===== src/rtl/hazard_flush_ctrl_if.sv =====
// Bundle between the decode-side hazard/flush controller and the pipeline
// stage registers it steers. The master drives the hazard inputs and receives
// the write-enable/flush controls; the slave is the controller itself.
interface hazard_flush_ctrl_if #(
  parameter int REG_AW = 5,
  parameter int CNT_W  = 32
);
  logic              ifid_valid;
  logic [REG_AW-1:0] ifid_rs1;
  logic [REG_AW-1:0] ifid_rs2;
  logic              idex_memread;
  logic [REG_AW-1:0] idex_rd;
  logic              exmem_branch_taken;
  logic              pc_write;
  logic              ifid_write;
  logic              ifid_flush;
  logic              idex_flush;
  logic              exmem_flush;
  logic [CNT_W-1:0]  stall_count;
  logic [CNT_W-1:0]  flush_count;

  modport master (
    output ifid_valid, ifid_rs1, ifid_rs2, idex_memread, idex_rd, exmem_branch_taken,
    input  pc_write, ifid_write, ifid_flush, idex_flush, exmem_flush, stall_count, flush_count
  );

  modport slave (
    input  ifid_valid, ifid_rs1, ifid_rs2, idex_memread, idex_rd, exmem_branch_taken,
    output pc_write, ifid_write, ifid_flush, idex_flush, exmem_flush, stall_count, flush_count
  );
endinterface


===== src/rtl/hazard_flush_ctrl.sv =====
// Load-use hazard and taken-branch flush controller for a 5-stage pipeline.
// Outputs are Mealy (same-cycle) so the stage registers act on the next edge.
// A taken branch in MEM always wins over a load-use stall and cancels any
// bubbles still pending. Optional perf counters: define HAZARD_PERF_CNT_EN.
module hazard_flush_ctrl #(
  parameter int REG_AW       = 5,
  parameter int STALL_CYCLES = 1,
  parameter int CNT_W        = 32
) (
  input  logic              clk,
  input  logic              reset,
  hazard_flush_ctrl_if.slave bus
);

  // Remaining-bubble counter only needs to hold STALL_CYCLES-1.
  localparam int            RW       = (STALL_CYCLES > 1) ? $clog2(STALL_CYCLES) : 1;
  localparam logic [RW-1:0] REM_INIT = RW'(STALL_CYCLES - 1);
  localparam logic [RW-1:0] REM_ONE  = RW'(1);

  typedef enum logic [0:0] {
    IDLE  = 1'b0,
    STALL = 1'b1
  } state_t;

  state_t          r_state;
  state_t          w_state_nxt;
  logic [RW-1:0]   r_remaining;
  logic [RW-1:0]   w_remaining_nxt;
  logic            w_hazard;
  logic            w_pc_write;
  logic            w_ifid_write;
  logic            w_ifid_flush;
  logic            w_idex_flush;
  logic            w_exmem_flush;

  // x0 is hardwired zero, so a load targeting it never creates a dependency.
  assign w_hazard = bus.ifid_valid & bus.idex_memread &
                    (bus.idex_rd != {REG_AW{1'b0}}) &
                    ((bus.idex_rd == bus.ifid_rs1) | (bus.idex_rd == bus.ifid_rs2));

  // State and remaining-bubble register.
  always_ff @(posedge clk or posedge reset) begin
    if (reset) begin
      r_state     <= IDLE;
      r_remaining <= {RW{1'b0}};
    end else begin
      r_state     <= w_state_nxt;
      r_remaining <= w_remaining_nxt;
    end
  end

  // Next-state and Mealy control outputs; reset forces a full flush with PC frozen.
  always_comb begin
    w_state_nxt     = r_state;
    w_remaining_nxt = r_remaining;
    w_pc_write      = 1'b1;
    w_ifid_write    = 1'b1;
    w_ifid_flush    = 1'b0;
    w_idex_flush    = 1'b0;
    w_exmem_flush   = 1'b0;
    if (reset) begin
      w_pc_write      = 1'b0;
      w_ifid_write    = 1'b0;
      w_ifid_flush    = 1'b1;
      w_idex_flush    = 1'b1;
      w_exmem_flush   = 1'b1;
      w_state_nxt     = IDLE;
      w_remaining_nxt = {RW{1'b0}};
    end else if (bus.exmem_branch_taken) begin
      w_ifid_flush    = 1'b1;
      w_idex_flush    = 1'b1;
      w_exmem_flush   = 1'b1;
      w_state_nxt     = IDLE;
      w_remaining_nxt = {RW{1'b0}};
    end else begin
      case (r_state)
        IDLE: begin
          if (w_hazard) begin
            w_pc_write   = 1'b0;
            w_ifid_write = 1'b0;
            w_idex_flush = 1'b1;
            if (STALL_CYCLES > 1) begin
              w_state_nxt     = STALL;
              w_remaining_nxt = REM_INIT;
            end else begin
              w_state_nxt     = IDLE;
              w_remaining_nxt = {RW{1'b0}};
            end
          end else begin
            w_state_nxt = IDLE;
          end
        end
        STALL: begin
          // Hazard input is ignored here: the bubble train is already committed.
          w_pc_write   = 1'b0;
          w_ifid_write = 1'b0;
          w_idex_flush = 1'b1;
          if (r_remaining <= REM_ONE) begin
            w_state_nxt     = IDLE;
            w_remaining_nxt = {RW{1'b0}};
          end else begin
            w_state_nxt     = STALL;
            w_remaining_nxt = r_remaining - REM_ONE;
          end
        end
        default: begin
          w_state_nxt     = IDLE;
          w_remaining_nxt = {RW{1'b0}};
        end
      endcase
    end
  end

  assign bus.pc_write    = w_pc_write;
  assign bus.ifid_write  = w_ifid_write;
  assign bus.ifid_flush  = w_ifid_flush;
  assign bus.idex_flush  = w_idex_flush;
  assign bus.exmem_flush = w_exmem_flush;

`ifdef HAZARD_PERF_CNT_EN
  logic [CNT_W-1:0] r_stall_cnt;
  logic [CNT_W-1:0] r_flush_cnt;
  logic             w_stall_cyc;

  // PC is frozen only by a stall once out of reset (reset holds the counters).
  assign w_stall_cyc = ~w_pc_write;

  // Saturating performance counters for stall cycles and taken-branch flushes.
  always_ff @(posedge clk or posedge reset) begin
    if (reset) begin
      r_stall_cnt <= {CNT_W{1'b0}};
      r_flush_cnt <= {CNT_W{1'b0}};
    end else begin
      if (w_stall_cyc && (r_stall_cnt != {CNT_W{1'b1}})) begin
        r_stall_cnt <= r_stall_cnt + {{(CNT_W-1){1'b0}}, 1'b1};
      end else begin
        r_stall_cnt <= r_stall_cnt;
      end
      if (bus.exmem_branch_taken && (r_flush_cnt != {CNT_W{1'b1}})) begin
        r_flush_cnt <= r_flush_cnt + {{(CNT_W-1){1'b0}}, 1'b1};
      end else begin
        r_flush_cnt <= r_flush_cnt;
      end
    end
  end

  assign bus.stall_count = r_stall_cnt;
  assign bus.flush_count = r_flush_cnt;
`else
  assign bus.stall_count = {CNT_W{1'b0}};
  assign bus.flush_count = {CNT_W{1'b0}};
`endif

endmodule

===== src/flat_wrapper.sv =====
// flat-port wrapper written by rule: the top's interface ports become plain ports
module hazard_flush_ctrl_flat 
#(
  parameter int REG_AW       = 5,
  parameter int STALL_CYCLES = 1,
  parameter int CNT_W        = 32
)
  (clk, reset, bus_ifid_valid, bus_ifid_rs1, bus_ifid_rs2, bus_idex_memread, bus_idex_rd, bus_exmem_branch_taken, bus_pc_write, bus_ifid_write, bus_ifid_flush, bus_idex_flush, bus_exmem_flush, bus_stall_count, bus_flush_count);
  hazard_flush_ctrl_if #(.REG_AW(REG_AW), .CNT_W(CNT_W)) bus_i ();
  input  logic clk;
  input  logic reset;
  input wire logic [$bits(bus_i.ifid_valid)-1:0] bus_ifid_valid;
  input wire logic [$bits(bus_i.ifid_rs1)-1:0] bus_ifid_rs1;
  input wire logic [$bits(bus_i.ifid_rs2)-1:0] bus_ifid_rs2;
  input wire logic [$bits(bus_i.idex_memread)-1:0] bus_idex_memread;
  input wire logic [$bits(bus_i.idex_rd)-1:0] bus_idex_rd;
  input wire logic [$bits(bus_i.exmem_branch_taken)-1:0] bus_exmem_branch_taken;
  output wire logic [$bits(bus_i.pc_write)-1:0] bus_pc_write;
  output wire logic [$bits(bus_i.ifid_write)-1:0] bus_ifid_write;
  output wire logic [$bits(bus_i.ifid_flush)-1:0] bus_ifid_flush;
  output wire logic [$bits(bus_i.idex_flush)-1:0] bus_idex_flush;
  output wire logic [$bits(bus_i.exmem_flush)-1:0] bus_exmem_flush;
  output wire logic [$bits(bus_i.stall_count)-1:0] bus_stall_count;
  output wire logic [$bits(bus_i.flush_count)-1:0] bus_flush_count;
  assign bus_i.ifid_valid = bus_ifid_valid;
  assign bus_i.ifid_rs1 = bus_ifid_rs1;
  assign bus_i.ifid_rs2 = bus_ifid_rs2;
  assign bus_i.idex_memread = bus_idex_memread;
  assign bus_i.idex_rd = bus_idex_rd;
  assign bus_i.exmem_branch_taken = bus_exmem_branch_taken;
  assign bus_pc_write = bus_i.pc_write;
  assign bus_ifid_write = bus_i.ifid_write;
  assign bus_ifid_flush = bus_i.ifid_flush;
  assign bus_idex_flush = bus_i.idex_flush;
  assign bus_exmem_flush = bus_i.exmem_flush;
  assign bus_stall_count = bus_i.stall_count;
  assign bus_flush_count = bus_i.flush_count;
  hazard_flush_ctrl #(.REG_AW(REG_AW), .STALL_CYCLES(STALL_CYCLES), .CNT_W(CNT_W)) u_core (.clk(clk), .reset(reset), .bus(bus_i));
endmodule

===== config.mk =====
export PLATFORM = ihp-sg13g2
export DESIGN_NAME = hazard_flush_ctrl_flat
export DESIGN_NICKNAME = d
export VERILOG_FILES = /design/src/rtl/hazard_flush_ctrl_if.sv /design/src/rtl/hazard_flush_ctrl.sv /design/src/flat_wrapper.sv
export SDC_FILE = /design/constraint.sdc
export NUM_CORES = 1
export LEC_CHECK = 0
export ABC_AREA = 1
export BUFFER_PORTS_ARGS = -buffer_cell sg13g2_buf_2
export CAP_MARGIN = 5
export CORE_AREA = 18 18 81 84
export DETAILED_ROUTE_END_ITERATION = 10
export DIE_AREA = 0 0 99 102
export PLACE_DENSITY = 0.63
export SYNTH_ARGS = -nofsm -noshare
export SYNTH_HDL_FRONTEND = slang
export SYNTH_SLANG_ARGS = --single-unit

===== constraint.sdc =====
create_clock -name clk -period 0.8 [get_ports clk]
set_input_delay 0.16 -clock clk [delete_from_list [all_inputs] [get_ports clk]]
set_output_delay 0.16 -clock clk [all_outputs]
set_load 0.03 [all_outputs]

===== ihp-sg13g2_excerpts/config.mk =====
# Excerpt of ihp-sg13g2/config.mk
# The design's config.mk overrides what is set with ?=.
export DONT_USE_CELLS += \
sg13g2_lgcp_1 \
sg13g2_sighold \
sg13g2_slgcp_1 \
sg13g2_dfrbp_2
export IO_PLACER_V ?= Metal2
export IO_PLACER_H ?= Metal3
export MIN_ROUTING_LAYER    ?= Metal2
export MAX_ROUTING_LAYER    ?= Metal5

===== ihp-sg13g2_excerpts/tech.lef =====
# Excerpt of ihp-sg13g2/lef/sg13g2_tech.lef
LAYER Metal2
  TYPE ROUTING ;
  DIRECTION VERTICAL ;
  PITCH 0.48 ;
  WIDTH 0.20 ;
END Metal2
LAYER Metal3
  TYPE ROUTING ;
  DIRECTION HORIZONTAL ;
  PITCH 0.42 ;
  WIDTH 0.20 ;
END Metal3
LAYER Metal4
  TYPE ROUTING ;
  DIRECTION VERTICAL ;
  PITCH 0.48 ;
  WIDTH 0.20 ;
END Metal4
LAYER Metal5
  TYPE ROUTING ;
  DIRECTION HORIZONTAL ;
  PITCH 0.42 ;
  WIDTH 0.20 ;
END Metal5
# Excerpt of ihp-sg13g2/lef/sg13g2_stdcell.lef
SITE CoreSite
  CLASS CORE ;
  SIZE 0.48 BY 3.78 ;
END CoreSite

===== ihp-sg13g2_excerpts/setRC.tcl =====
# Excerpt of ihp-sg13g2/setRC.tcl
# kohm/um and pF/um, for estimates until the routed wires are extracted.
set_layer_rc -layer Metal2 -resistance 2.53519E-03 -capacitance 1.69121E-04
set_layer_rc -layer Metal3 -resistance 1.54329E-03 -capacitance 1.82832E-04
set_layer_rc -layer Metal4 -resistance 6.31424E-04 -capacitance 1.66454E-04
set_layer_rc -layer Metal5 -resistance 6.84051E-04 -capacitance 8.57431E-05
set_wire_rc -signal -resistance 2.07259E-03 -capacitance 1.73072E-04
set_wire_rc -clock -resistance 2.48603E-03 -capacitance 1.44812E-04

===== ihp-sg13g2_excerpts/cells.lib =====
/* Parts of the Liberty data used for synthesis and timing (excerpt, values as in the source). It
   holds, for a selection of cell families, the type with the most total area after synthesis of run
   1. It also covers part of the worst setup path after layout of run 1. Some of that path's arcs
   have their delay table, in full. Everything else is left out. */
/* ihp-sg13g2/lib/sg13g2_stdcell_typ_1p20V_25C.lib */
library (sg13g2_stdcell_typ_1p20V_25C) {
  delay_model : table_lookup;
  capacitive_load_unit (1,pf);
  leakage_power_unit : "1pW";
  time_unit : "1ns";
  voltage_unit : "1V";
  input_threshold_pct_fall : 50;
  input_threshold_pct_rise : 50;
  nom_temperature : 25;
  nom_voltage : 1.2;
  output_threshold_pct_fall : 50;
  output_threshold_pct_rise : 50;
  slew_lower_threshold_pct_fall : 20;
  slew_lower_threshold_pct_rise : 20;
  slew_upper_threshold_pct_fall : 80;
  slew_upper_threshold_pct_rise : 80;
  operating_conditions (sg13g2_stdcell_typ_1p20V_25C) {
    process : 1;
    temperature : 25;
    voltage : 1.2;
  }
  lu_table_template (TIMING_DELAY_7x7ds1) {
    variable_1 : input_net_transition;
    variable_2 : total_output_net_capacitance;
  }
  cell (sg13g2_buf_1) {
    area : 7.2576;
    cell_leakage_power : 110.317;
    pin (X) {
      direction : "output";
      function : "A";
      max_capacitance : 0.3;
    }
    pin (A) {
      direction : "input";
      capacitance : 0.00226339;
      rise_capacitance : 0.00229273;
      fall_capacitance : 0.00223405;
    }
  }
  cell (sg13g2_buf_4) {
    area : 14.5152;
    pin (X) {
      direction : "output";
      function : "A";
      max_capacitance : 1.2;
      timing () {
        related_pin : "A";
        timing_sense : positive_unate;
        timing_type : combinational;
        cell_rise (TIMING_DELAY_7x7ds1) {
          index_1 ("0.0186, 0.0966, 0.174, 0.3294, 0.6408, 1.263, 2.5074");
          index_2 ("0.001, 0.0936, 0.156, 0.2592, 0.432, 0.72, 1.2");
          values ( \
            "0.0708627, 0.146472, 0.190494, 0.262318, 0.382614, 0.582578, 0.915767", \
            "0.112562, 0.189354, 0.233147, 0.305124, 0.425221, 0.625319, 0.958699", \
            "0.142069, 0.221334, 0.264958, 0.336668, 0.456993, 0.657009, 0.989728", \
            "0.186016, 0.270647, 0.313167, 0.384914, 0.504516, 0.704125, 1.03711", \
            "0.250398, 0.343617, 0.387176, 0.458528, 0.576566, 0.774763, 1.10751", \
            "0.343592, 0.452729, 0.497676, 0.567669, 0.685707, 0.882699, 1.21466", \
            "0.476174, 0.609273, 0.659483, 0.731131, 0.84833, 1.04444, 1.3752" \
          );
        }
      }
    }
    pin (A) {
      direction : "input";
      capacitance : 0.00370215;
      rise_capacitance : 0.0038592;
      fall_capacitance : 0.00354511;
    }
  }
  cell (sg13g2_inv_1) {
    area : 5.4432;
    cell_leakage_power : 63.0032;
    pin (Y) {
      direction : "output";
      function : "!(A)";
      max_capacitance : 0.3;
    }
    pin (A) {
      direction : "input";
      capacitance : 0.00286745;
      rise_capacitance : 0.0029192;
      fall_capacitance : 0.00281571;
    }
  }
  cell (sg13g2_nand2_1) {
    area : 7.2576;
    pin (Y) {
      direction : "output";
      function : "!(A*B)";
      max_capacitance : 0.3;
      timing () {
        related_pin : "A";
        timing_sense : negative_unate;
        timing_type : combinational;
        cell_fall (TIMING_DELAY_7x7ds1) {
          index_1 ("0.0186, 0.0966, 0.174, 0.3294, 0.6408, 1.263, 2.5074");
          index_2 ("0.001, 0.0234, 0.039, 0.0648, 0.108, 0.18, 0.3");
          values ( \
            "0.0301493, 0.124142, 0.187883, 0.29313, 0.469409, 0.762919, 1.25192", \
            "0.0529312, 0.165599, 0.230177, 0.335584, 0.511926, 0.805905, 1.2946", \
            "0.0657727, 0.201198, 0.27019, 0.377409, 0.55381, 0.84744, 1.33675", \
            "0.083334, 0.257155, 0.338092, 0.455491, 0.636576, 0.930417, 1.41947", \
            "0.108238, 0.339725, 0.442995, 0.58445, 0.789091, 1.09727, 1.58804", \
            "0.142924, 0.458353, 0.594399, 0.778627, 1.03151, 1.38982, 1.91688", \
            "0.191579, 0.617376, 0.80621, 1.05328, 1.38733, 1.84044, 2.47157" \
          );
        }
      }
    }
    pin (A) {
      direction : "input";
      capacitance : 0.00288593;
      rise_capacitance : 0.00292764;
      fall_capacitance : 0.00284422;
    }
    pin (B) {
      direction : "input";
      capacitance : 0.00297812;
      rise_capacitance : 0.00309603;
      fall_capacitance : 0.0028602;
    }
  }
  cell (sg13g2_nand3_1) {
    area : 9.072;
    cell_leakage_power : 87.1848;
    pin (Y) {
      direction : "output";
      function : "!(A*B*C)";
      max_capacitance : 0.3;
    }
    pin (A) {
      direction : "input";
      capacitance : 0.00287977;
      rise_capacitance : 0.00291574;
      fall_capacitance : 0.0028438;
    }
    pin (B) {
      direction : "input";
      capacitance : 0.00300949;
      rise_capacitance : 0.00311491;
      fall_capacitance : 0.00290407;
    }
    pin (C) {
      direction : "input";
      capacitance : 0.00297917;
      rise_capacitance : 0.00310025;
      fall_capacitance : 0.00285809;
    }
  }
  cell (sg13g2_nor2_1) {
    area : 7.2576;
    cell_leakage_power : 82.9235;
    pin (Y) {
      direction : "output";
      function : "!(A+B)";
      max_capacitance : 0.3;
    }
    pin (A) {
      direction : "input";
      capacitance : 0.00304068;
      rise_capacitance : 0.00301218;
      fall_capacitance : 0.00306918;
    }
    pin (B) {
      direction : "input";
      capacitance : 0.00291906;
      rise_capacitance : 0.00299277;
      fall_capacitance : 0.00284534;
    }
  }
  cell (sg13g2_nor3_2) {
    area : 16.3296;
    pin (Y) {
      direction : "output";
      function : "!(A+B+C)";
      max_capacitance : 0.6;
      timing () {
        related_pin : "C";
        timing_sense : negative_unate;
        timing_type : combinational;
        cell_fall (TIMING_DELAY_7x7ds1) {
          index_1 ("0.0186, 0.0966, 0.174, 0.3294, 0.6408, 1.263, 2.5074");
          index_2 ("0.001, 0.0468, 0.078, 0.1296, 0.216, 0.36, 0.6");
          values ( \
            "0.0219158, 0.0750388, 0.109612, 0.166759, 0.262387, 0.421814, 0.687382", \
            "0.0433905, 0.121461, 0.158881, 0.217158, 0.312757, 0.472176, 0.737876", \
            "0.0543906, 0.156197, 0.200116, 0.263631, 0.361862, 0.52141, 0.786924", \
            "0.0677191, 0.208145, 0.264289, 0.341338, 0.451942, 0.617763, 0.884254", \
            "0.0840272, 0.283749, 0.360884, 0.462441, 0.600295, 0.792951, 1.07718", \
            "0.100625, 0.386853, 0.497984, 0.638178, 0.825801, 1.07197, 1.41163", \
            "0.110892, 0.514108, 0.677646, 0.884244, 1.14497, 1.48558, 1.93061" \
          );
        }
      }
    }
    pin (A) {
      direction : "input";
      capacitance : 0.00575969;
      rise_capacitance : 0.00569391;
      fall_capacitance : 0.00582547;
    }
    pin (B) {
      direction : "input";
      capacitance : 0.0057518;
      rise_capacitance : 0.00575015;
      fall_capacitance : 0.00575344;
    }
    pin (C) {
      direction : "input";
      capacitance : 0.00557185;
      rise_capacitance : 0.00574315;
      fall_capacitance : 0.00540054;
    }
  }
  cell (sg13g2_xnor2_1) {
    area : 14.5152;
    cell_leakage_power : 194.767;
    pin (Y) {
      direction : "output";
      function : "!(A^B)";
      max_capacitance : 0.3;
    }
    pin (A) {
      direction : "input";
      capacitance : 0.00562179;
      rise_capacitance : 0.00565498;
      fall_capacitance : 0.0055886;
    }
    pin (B) {
      direction : "input";
      capacitance : 0.00508831;
      rise_capacitance : 0.00510961;
      fall_capacitance : 0.00506701;
    }
  }
}

# [Use of the excerpt's cells after synthesis of run 1]
[synth_cells_by_type] lib_cell="buf_1" n=66 total_area_um2=479.0
[synth_cells_by_type] lib_cell="xnor2_1" n=5 total_area_um2=72.6
[synth_cells_by_type] lib_cell="nor2_1" n=6 total_area_um2=43.5
[synth_cells_by_type] lib_cell="nand3_1" n=3 total_area_um2=27.2
[synth_cells_by_type] lib_cell="nand2_1" n=3 total_area_um2=21.8
[synth_cells_by_type] lib_cell="inv_1" n=3 total_area_um2=16.3
[synth_cells_by_type] lib_cell="nor3_2" n=1 total_area_um2=16.3
[synth_cells_by_type] lib_cell="other types (9)" n=12 total_area_um2=134.3
[synth_cells_by_type] lib_cell="total" n=99 total_area_um2=811.0

# [Cell delays on the worst setup path of the routed design of run 1]
# With extracted wires. A load is pins plus wire; the timer also models wire resistance, so a delay can differ from the table's value at that load.
[layout_path_start] path_type="input port to output port" port_arrival_ns=0.1600
[layout_arcs] lib_cell="buf_8" arc="A -> X" edges="fall -> fall" input_wire_delay_ns=0.0002 input_slew_ns=0.0003 fanout=2 load_cap_pF=0.0188 arc_delay_ns=0.0605
[layout_arcs] lib_cell="inv_4" arc="A -> Y" edges="fall -> rise" input_wire_delay_ns=0.0002 input_slew_ns=0.0217 fanout=3 load_cap_pF=0.0138 arc_delay_ns=0.0268
[layout_arcs] lib_cell="nand2_1" arc="A -> Y" edges="rise -> fall" input_wire_delay_ns=0.0000 input_slew_ns=0.0215 fanout=1 load_cap_pF=0.0062 arc_delay_ns=0.0531
[layout_arcs] lib_cell="nand2_2" arc="B -> Y" edges="fall -> rise" input_wire_delay_ns=0.0001 input_slew_ns=0.0465 fanout=1 load_cap_pF=0.0072 arc_delay_ns=0.0430
[layout_arcs] lib_cell="nor2_2" arc="B -> Y" edges="rise -> fall" input_wire_delay_ns=0.0001 input_slew_ns=0.0325 fanout=1 load_cap_pF=0.0034 arc_delay_ns=0.0264
[layout_arcs] lib_cell="nor2b_2" arc="B_N -> Y" edges="fall -> fall" input_wire_delay_ns=0.0000 input_slew_ns=0.0276 fanout=1 load_cap_pF=0.0067 arc_delay_ns=0.0818
[layout_arcs] lib_cell="nor2_2" arc="A -> Y" edges="fall -> rise" input_wire_delay_ns=0.0000 input_slew_ns=0.0281 fanout=2 load_cap_pF=0.0107 arc_delay_ns=0.0716
[layout_arcs] lib_cell="nor3_2" arc="C -> Y" edges="rise -> fall" input_wire_delay_ns=0.0001 input_slew_ns=0.0609 fanout=1 load_cap_pF=0.0065 arc_delay_ns=0.0415
[layout_arcs] lib_cell="nor2b_2" arc="A -> Y" edges="fall -> rise" input_wire_delay_ns=0.0001 input_slew_ns=0.0307 fanout=2 load_cap_pF=0.0151 arc_delay_ns=0.0764
[layout_arcs] lib_cell="buf_4" arc="A -> X" edges="rise -> rise" input_wire_delay_ns=0.0001 input_slew_ns=0.0783 fanout=1 load_cap_pF=0.0338 arc_delay_ns=0.1297
[layout_capture] arrival_ns=0.7721 required_ns=0.6400 slack_ns=-0.1321

==> flow_summary.yaml, run 1 <==
global_route:
  grt_pass1_wl_um: 3460
  gr-total-overflow: 0
  grt_pass1_vias: 430
  grt_max_degree: 5
  antenna_found_initial: 0
  groute.usage.overall_pct: 3.15
floorplan:
  placeableCoreArea_mm2: 0.00401
  start_util_pct: 20.2
  die_w_um: 99
  die_h_um: 102
  tapCellCount: 0
  die_area_mm2: 0.0101
  ios: 89
  rows: 17
power:
  p_comb_uw: 337
  power.internal_uw: 93.8
  irDropWorstVdd_mv: 0.801
  power_switching_uw: 243
  switching_share_pct: 72.1
  power_density_mw_per_mm2: 288
  power-top-group: "combinational cells"
  seq_power_share_pct: 0
  power_frac_comb_pct: 100.0
  power_uw: 337
  p_leak_nw: 179
  seq_power_uw: 0
worst_setup_path:
  critPathMaxStageDelay_ns: 0.13
  crit_type: "input port to output port"
  crit_required_ns: 0.64
  crit_start: "bus_idex_rd[0]"
  crit_buf_inv: 3
  crit_cells: 10
  worstPathCellList: "buf_8, inv_4, nand2_1, nand2_2, nor2_2, nor2b_2, nor2_2, nor3_2, nor2b_2, buf_4"
  cp_top_family: "simple AND/OR/NAND/NOR gates"
  cpMaxStageDelayCell: "buf_4"
  endpoint_kind: "output port"
  arrival_ns: 0.77
  crit_end: "bus_pc_write"
  critPathMaxFanout: 3
  cp-start-kind: "input port"
worst_hold_path:
  hp-class: "input port to output port"
sta:
  setup_viol: 3
  fmax_mhz: 1070
  slew_headroom_pct: 95.7
  drv_fanout: 0
  finalCritPeriodShare_pct: 117
  hold_violations: 0
  rsz0062_at_grt: "yes"
  setup_ws_ns: -0.132
  drv_slew: 0
  tightest_slew_ns: 0.109
  min_period_ns: 0.932
route:
  drt_iter0_drc: 5
  drc_errors: 0
  ant_nets: 0
  avgRoutedWirePerCell_um: 21.8
  vias: 352
  post_drt_via_cell_ratio: 2.91
  routed_wl_um: 2640
  drt-pass1-iter-count: 2
job:
  max_cap_viol_count: 0
yosys:
  synth_area_leaders: "buf_1 (59%), xnor2_1 (8.9%), nor2_1 (5.4%)"
  yosys.area.top_type: "buf_1"
  yosys_warnings: 1
  syn_area_um2: 811
  yosys-top-cells-count: "buf_1 (66), nor2_1 (6), xnor2_1 (5)"
  yosysMostFrequentCell: "buf_1"
  synth_sequential_area_ratio_pct: 0
  synth.top_cell.area_share_pct: 59.1
  avgSynthCellArea_um2: 8.19
  synth_cell_types: 16
  synth_cells: 99
finish:
  num-nets-final: 143
  post-route-cell-area_mm2: 0.00117
  areaGrowthSynthToFinish_pct: 44.3
  clkbuf_count: 0
  seqCellArea_um2: 0
  utilization_pct: 29.2
  layout-drive-gt1-share_pct: 28.1
  diodes: 0
  seq_cells: 0
run_status:
  status: "finished with violations"
  violations: "setup timing"
place:
  portBuffers: 24
  dpl-instance-area_mm2: 0.00101
  hpwl_um: 2440
  place_congestion: 0.546
==> final cells by class <==
| class | instances | area (um2) |
|---|---|---|
| Inverter | 4 | 29.0 |
| Fill cell | 303 | 2840 |
| Timing Repair Buffer | 25 | 361 |
| Multi-Input combinational cell | 28 | 316 |
| Tie cell | 64 | 464 |
==> cell families (layout without fill, tap and decap cells) <==
logic type	Yosys count	after routing	share of synthesized area [%]
other	1	64	0.895
XOR/XNOR	8	8	14.3
AO/OA/AOI/OAI	1	1	1.12
AND/OR/NAND/NOR	19	19	21.7
buffers and inverters	70	29	62.0
==> placed cells by master (no fill, tap or decap) <==
cell / Yosys / routed
buf_2: 0 / 17
nor2_1: 6 / 4
nand2_1: 3 / 2
tielo: 1 / 64
o21ai_1: 1 / 1
inv_1: 3 / 2
xor2_1: 3 / 3
nor3_1: 1 / 1
nor3_2: 1 / 1
inv_4: 0 / 1
buf_16: 0 / 2
buf_4: 0 / 1
nand3_1: 3 / 3
inv_2: 1 / 1
nand3b_1: 1 / 1
nor2_2: 1 / 3
nand2_2: 0 / 1
buf_1: 66 / 1
xnor2_1: 5 / 5
nor2b_2: 2 / 3
buf_8: 0 / 4
==> through the flow <==
step	cells	setup WS (ns)	hold WS (ns)	TNS (ns)
floorplan	162	-0.105	0.454	-0.195
global placement	120	-0.169	0.572	-0.498
detailed placement	120	-0.167	0.569	-0.487
CTS	121	-0.136	0.571	-0.380
global route	121	-0.216	0.597	-0.591
finish	121	-0.132	0.571	-0.379
==> worst min-delay path by stage <==
stage / start / endpoint / slack, ns / cells past startpoint
floorplan: reset / bus_ifid_write / 0.45 / 2
global placement: reset / bus_idex_flush / 0.57 / 4
detailed placement: reset / bus_idex_flush / 0.57 / 4
CTS: reset / bus_idex_flush / 0.57 / 4
global route: reset / bus_ifid_write / 0.60 / 4
finish: reset / bus_idex_flush / 0.57 / 4
==> power by group through the flow <==
stage	clock network [mW]	registers (mW)	logic, mW
2_1_floorplan	0	0	0.302
3_3_place_gp	0	0	0.285
3_5_place_dp	0	0	0.285
4_1_cts	0	0	0.316
5_1_grt	0	0	0.361
==> timing repair <==
item	in CTS	in global routing
setup endpoints to repair	3	3
setup buffers	1	0
pin swaps	4	3
hold buffers	0	0
gates resized for setup	12	3
==> per-layer routing <==
| layer | global-route usage (%) | vias up | wire length (um) |
|---|---|---|---|
| Metal5 | 0 | - | 0 |
| Metal4 | 0 | 0 | 0 |
| Metal3 | 5.05 | 0 | 1220 |
| Metal2 | 7.80 | 139 | 1420 |
| Metal1 | - | 213 | - |
Power figures use the tool's default switching activity.
==> inputs of run 2 (changes only) <==
- CELL_PAD_IN_SITES_DETAIL_PLACEMENT: unset -> 1
- CELL_PAD_IN_SITES_GLOBAL_PLACEMENT: unset -> 2
- CORE_AREA: 18 18 81 84 -> 18 18 82 131
- DIE_AREA: 0 0 99 102 -> 0 0 100 149
- PLACE_DENSITY: 0.63 -> 0.87
- clock period: 0.8 -> 0.9 ns (I/O delays scaled with it)
==> flow_summary.yaml, run 2 (synthesis results as in run 1) <==
sta:
  hold_violations: 0
  drv_slew: 0
  setup_viol: 3
  slew_headroom_pct: 94.9
  min_period_ns: 1.06
  rsz0062_at_grt: "yes"
  setup_ws_ns: -0.163
  fin_tns_setup_ns: -0.437
  drv_fanout: 0
  finalCritPeriodShare_pct: 118
  fmax_mhz: 941
  tightest_slew_ns: 0.128
route:
  drt_iter0_drc: 11
  ant_nets: 0
  drc_errors: 0
  vias: 370
  drt-pass1-iter-count: 2
  post_drt_via_cell_ratio: 3.06
  avgRoutedWirePerCell_um: 25.8
  wl_metal2_um: 1570
  routed_wl_um: 3120
  metal3_wirelength_um: 1530
  wl_metal4_um: 7
clock_network:
  ctsHoldBuffers: 0
  cts_setup_buffers: 0
power:
  p_leak_nw: 348
  power_density_mw_per_mm2: 257
  power-top-group: "combinational cells"
  p_comb_uw: 326
  seq_power_share_pct: 0
  seq_power_uw: 0
  switching_share_pct: 68.9
  power.internal_uw: 101
  power_switching_uw: 225
  power_frac_comb_pct: 99.9
  power_uw: 327
  irDropWorstVdd_mv: 0.358
finish:
  final_common_cell: "tielo"
  seqCellArea_um2: 0
  num-nets-final: 143
  diodes: 0
  clkbuf_count: 0
  seq_cells: 0
  areaGrowthSynthToFinish_pct: 56.8
  nFillCells: 574
  layout-drive-gt1-share_pct: 28.9
  final_cell_mix: "tielo (64), buf_2 (14), xnor2_1 (5), buf_8 (5)"
worst_hold_path:
  holdPathStages: 4
  min-delay-start: "reset"
  min_to: "bus_pc_write"
  hp-class: "input port to output port"
place:
  place_ws_ns: -0.129
  portBuffers: 24
  place_congestion: 0.532
  hpwl_um: 2830
worst_setup_path:
  critPathMaxFanout: 2
  crit_required_ns: 0.72
  arrival_ns: 0.88
  crit_type: "input port to output port"
  cp-start-kind: "input port"
  endpoint_kind: "output port"
floorplan:
  ios: 89
  placeableCoreArea_mm2: 0.00695
  die_h_um: 149
  die_w_um: 100
  die_area_mm2: 0.0149
  rows: 29
  tapCellCount: 0
  start_util_pct: 11.7
global_route:
  groute.usage.overall_pct: 2.35
  antenna_found_initial: 0
  grt_pass1_wl_um: 3710
  grt_max_degree: 5
  gr-total-overflow: 0
  grt_pass1_vias: 429
run_status:
  status: "finished with violations"
  violations: "setup timing"
job:
  max_cap_viol_count: 0
[run 2: final cells by class]
class	count	area [um2]	share of cell area, %
Inverter	4	39.9	3.14
Multi-Input combinational cell	28	319	25.1
Tie cell	64	464	36.5
Timing Repair Buffer	25	448	35.2
[run 2: per-stage QoR]
step | hold slack [ns] | utilization [%] | instance area (um2) | std cells
5_1_grt | 0.632 | 18.3 | 1270 | 121
3_3_place_gp | 0.612 | 14.7 | 1020 | 121
4_1_cts | 0.615 | 17.1 | 1180 | 121
2_1_floorplan | 0.494 | - | 1290 | 162
3_5_place_dp | 0.614 | 14.7 | 1020 | 121
6_report | 0.617 | 18.3 | 1270 | 121
[run 2: worst max path at each step]
| stage | start | to | slack [ns] |
|---|---|---|---|
| floorplan | bus_ifid_rs2[3] | bus_pc_write | -0.04 |
| global placement | bus_idex_rd[0] | bus_pc_write | -0.14 |
| detailed placement | bus_idex_rd[0] | bus_ifid_write | -0.13 |
| CTS | bus_idex_rd[0] | bus_ifid_write | -0.1 |
| global route | bus_ifid_rs1[1] | bus_idex_flush | -0.23 |
| finish | bus_ifid_rs1[1] | bus_idex_flush | -0.16 |
[run 2: layer usage]
metal | global-route usage, % | vias to the layer above | part of all wire (%)
Metal5 | 0 | - | 0
Metal4 | 0 | 0 | 0.22
Metal3 | 3.98 | 2 | 49
Metal2 | 5.55 | 155 | 51
Metal1 | - | 213 | -
[run 2: repair_timing]
item,CTS,global route
resized for setup,17,6
pin swaps,6,3
endpoints found under the setup margin,3,3
[run 2: power by group through the flow]
stage          Clock, mW  Combinational [mW]  Sequential [mW]
2_1_floorplan          0               0.268                0
3_3_place_gp           0               0.256                0
3_5_place_dp           0               0.257                0
4_1_cts                0               0.293                0
5_1_grt                0               0.349                0
[run 2: critical path, cell delays in order]
cell     delay [ns]
buf_16         0.06
xor2_1         0.11
nor2_1         0.10
nor2b_2        0.12
nor2_2         0.06
o21ai_1        0.11
buf_2          0.15
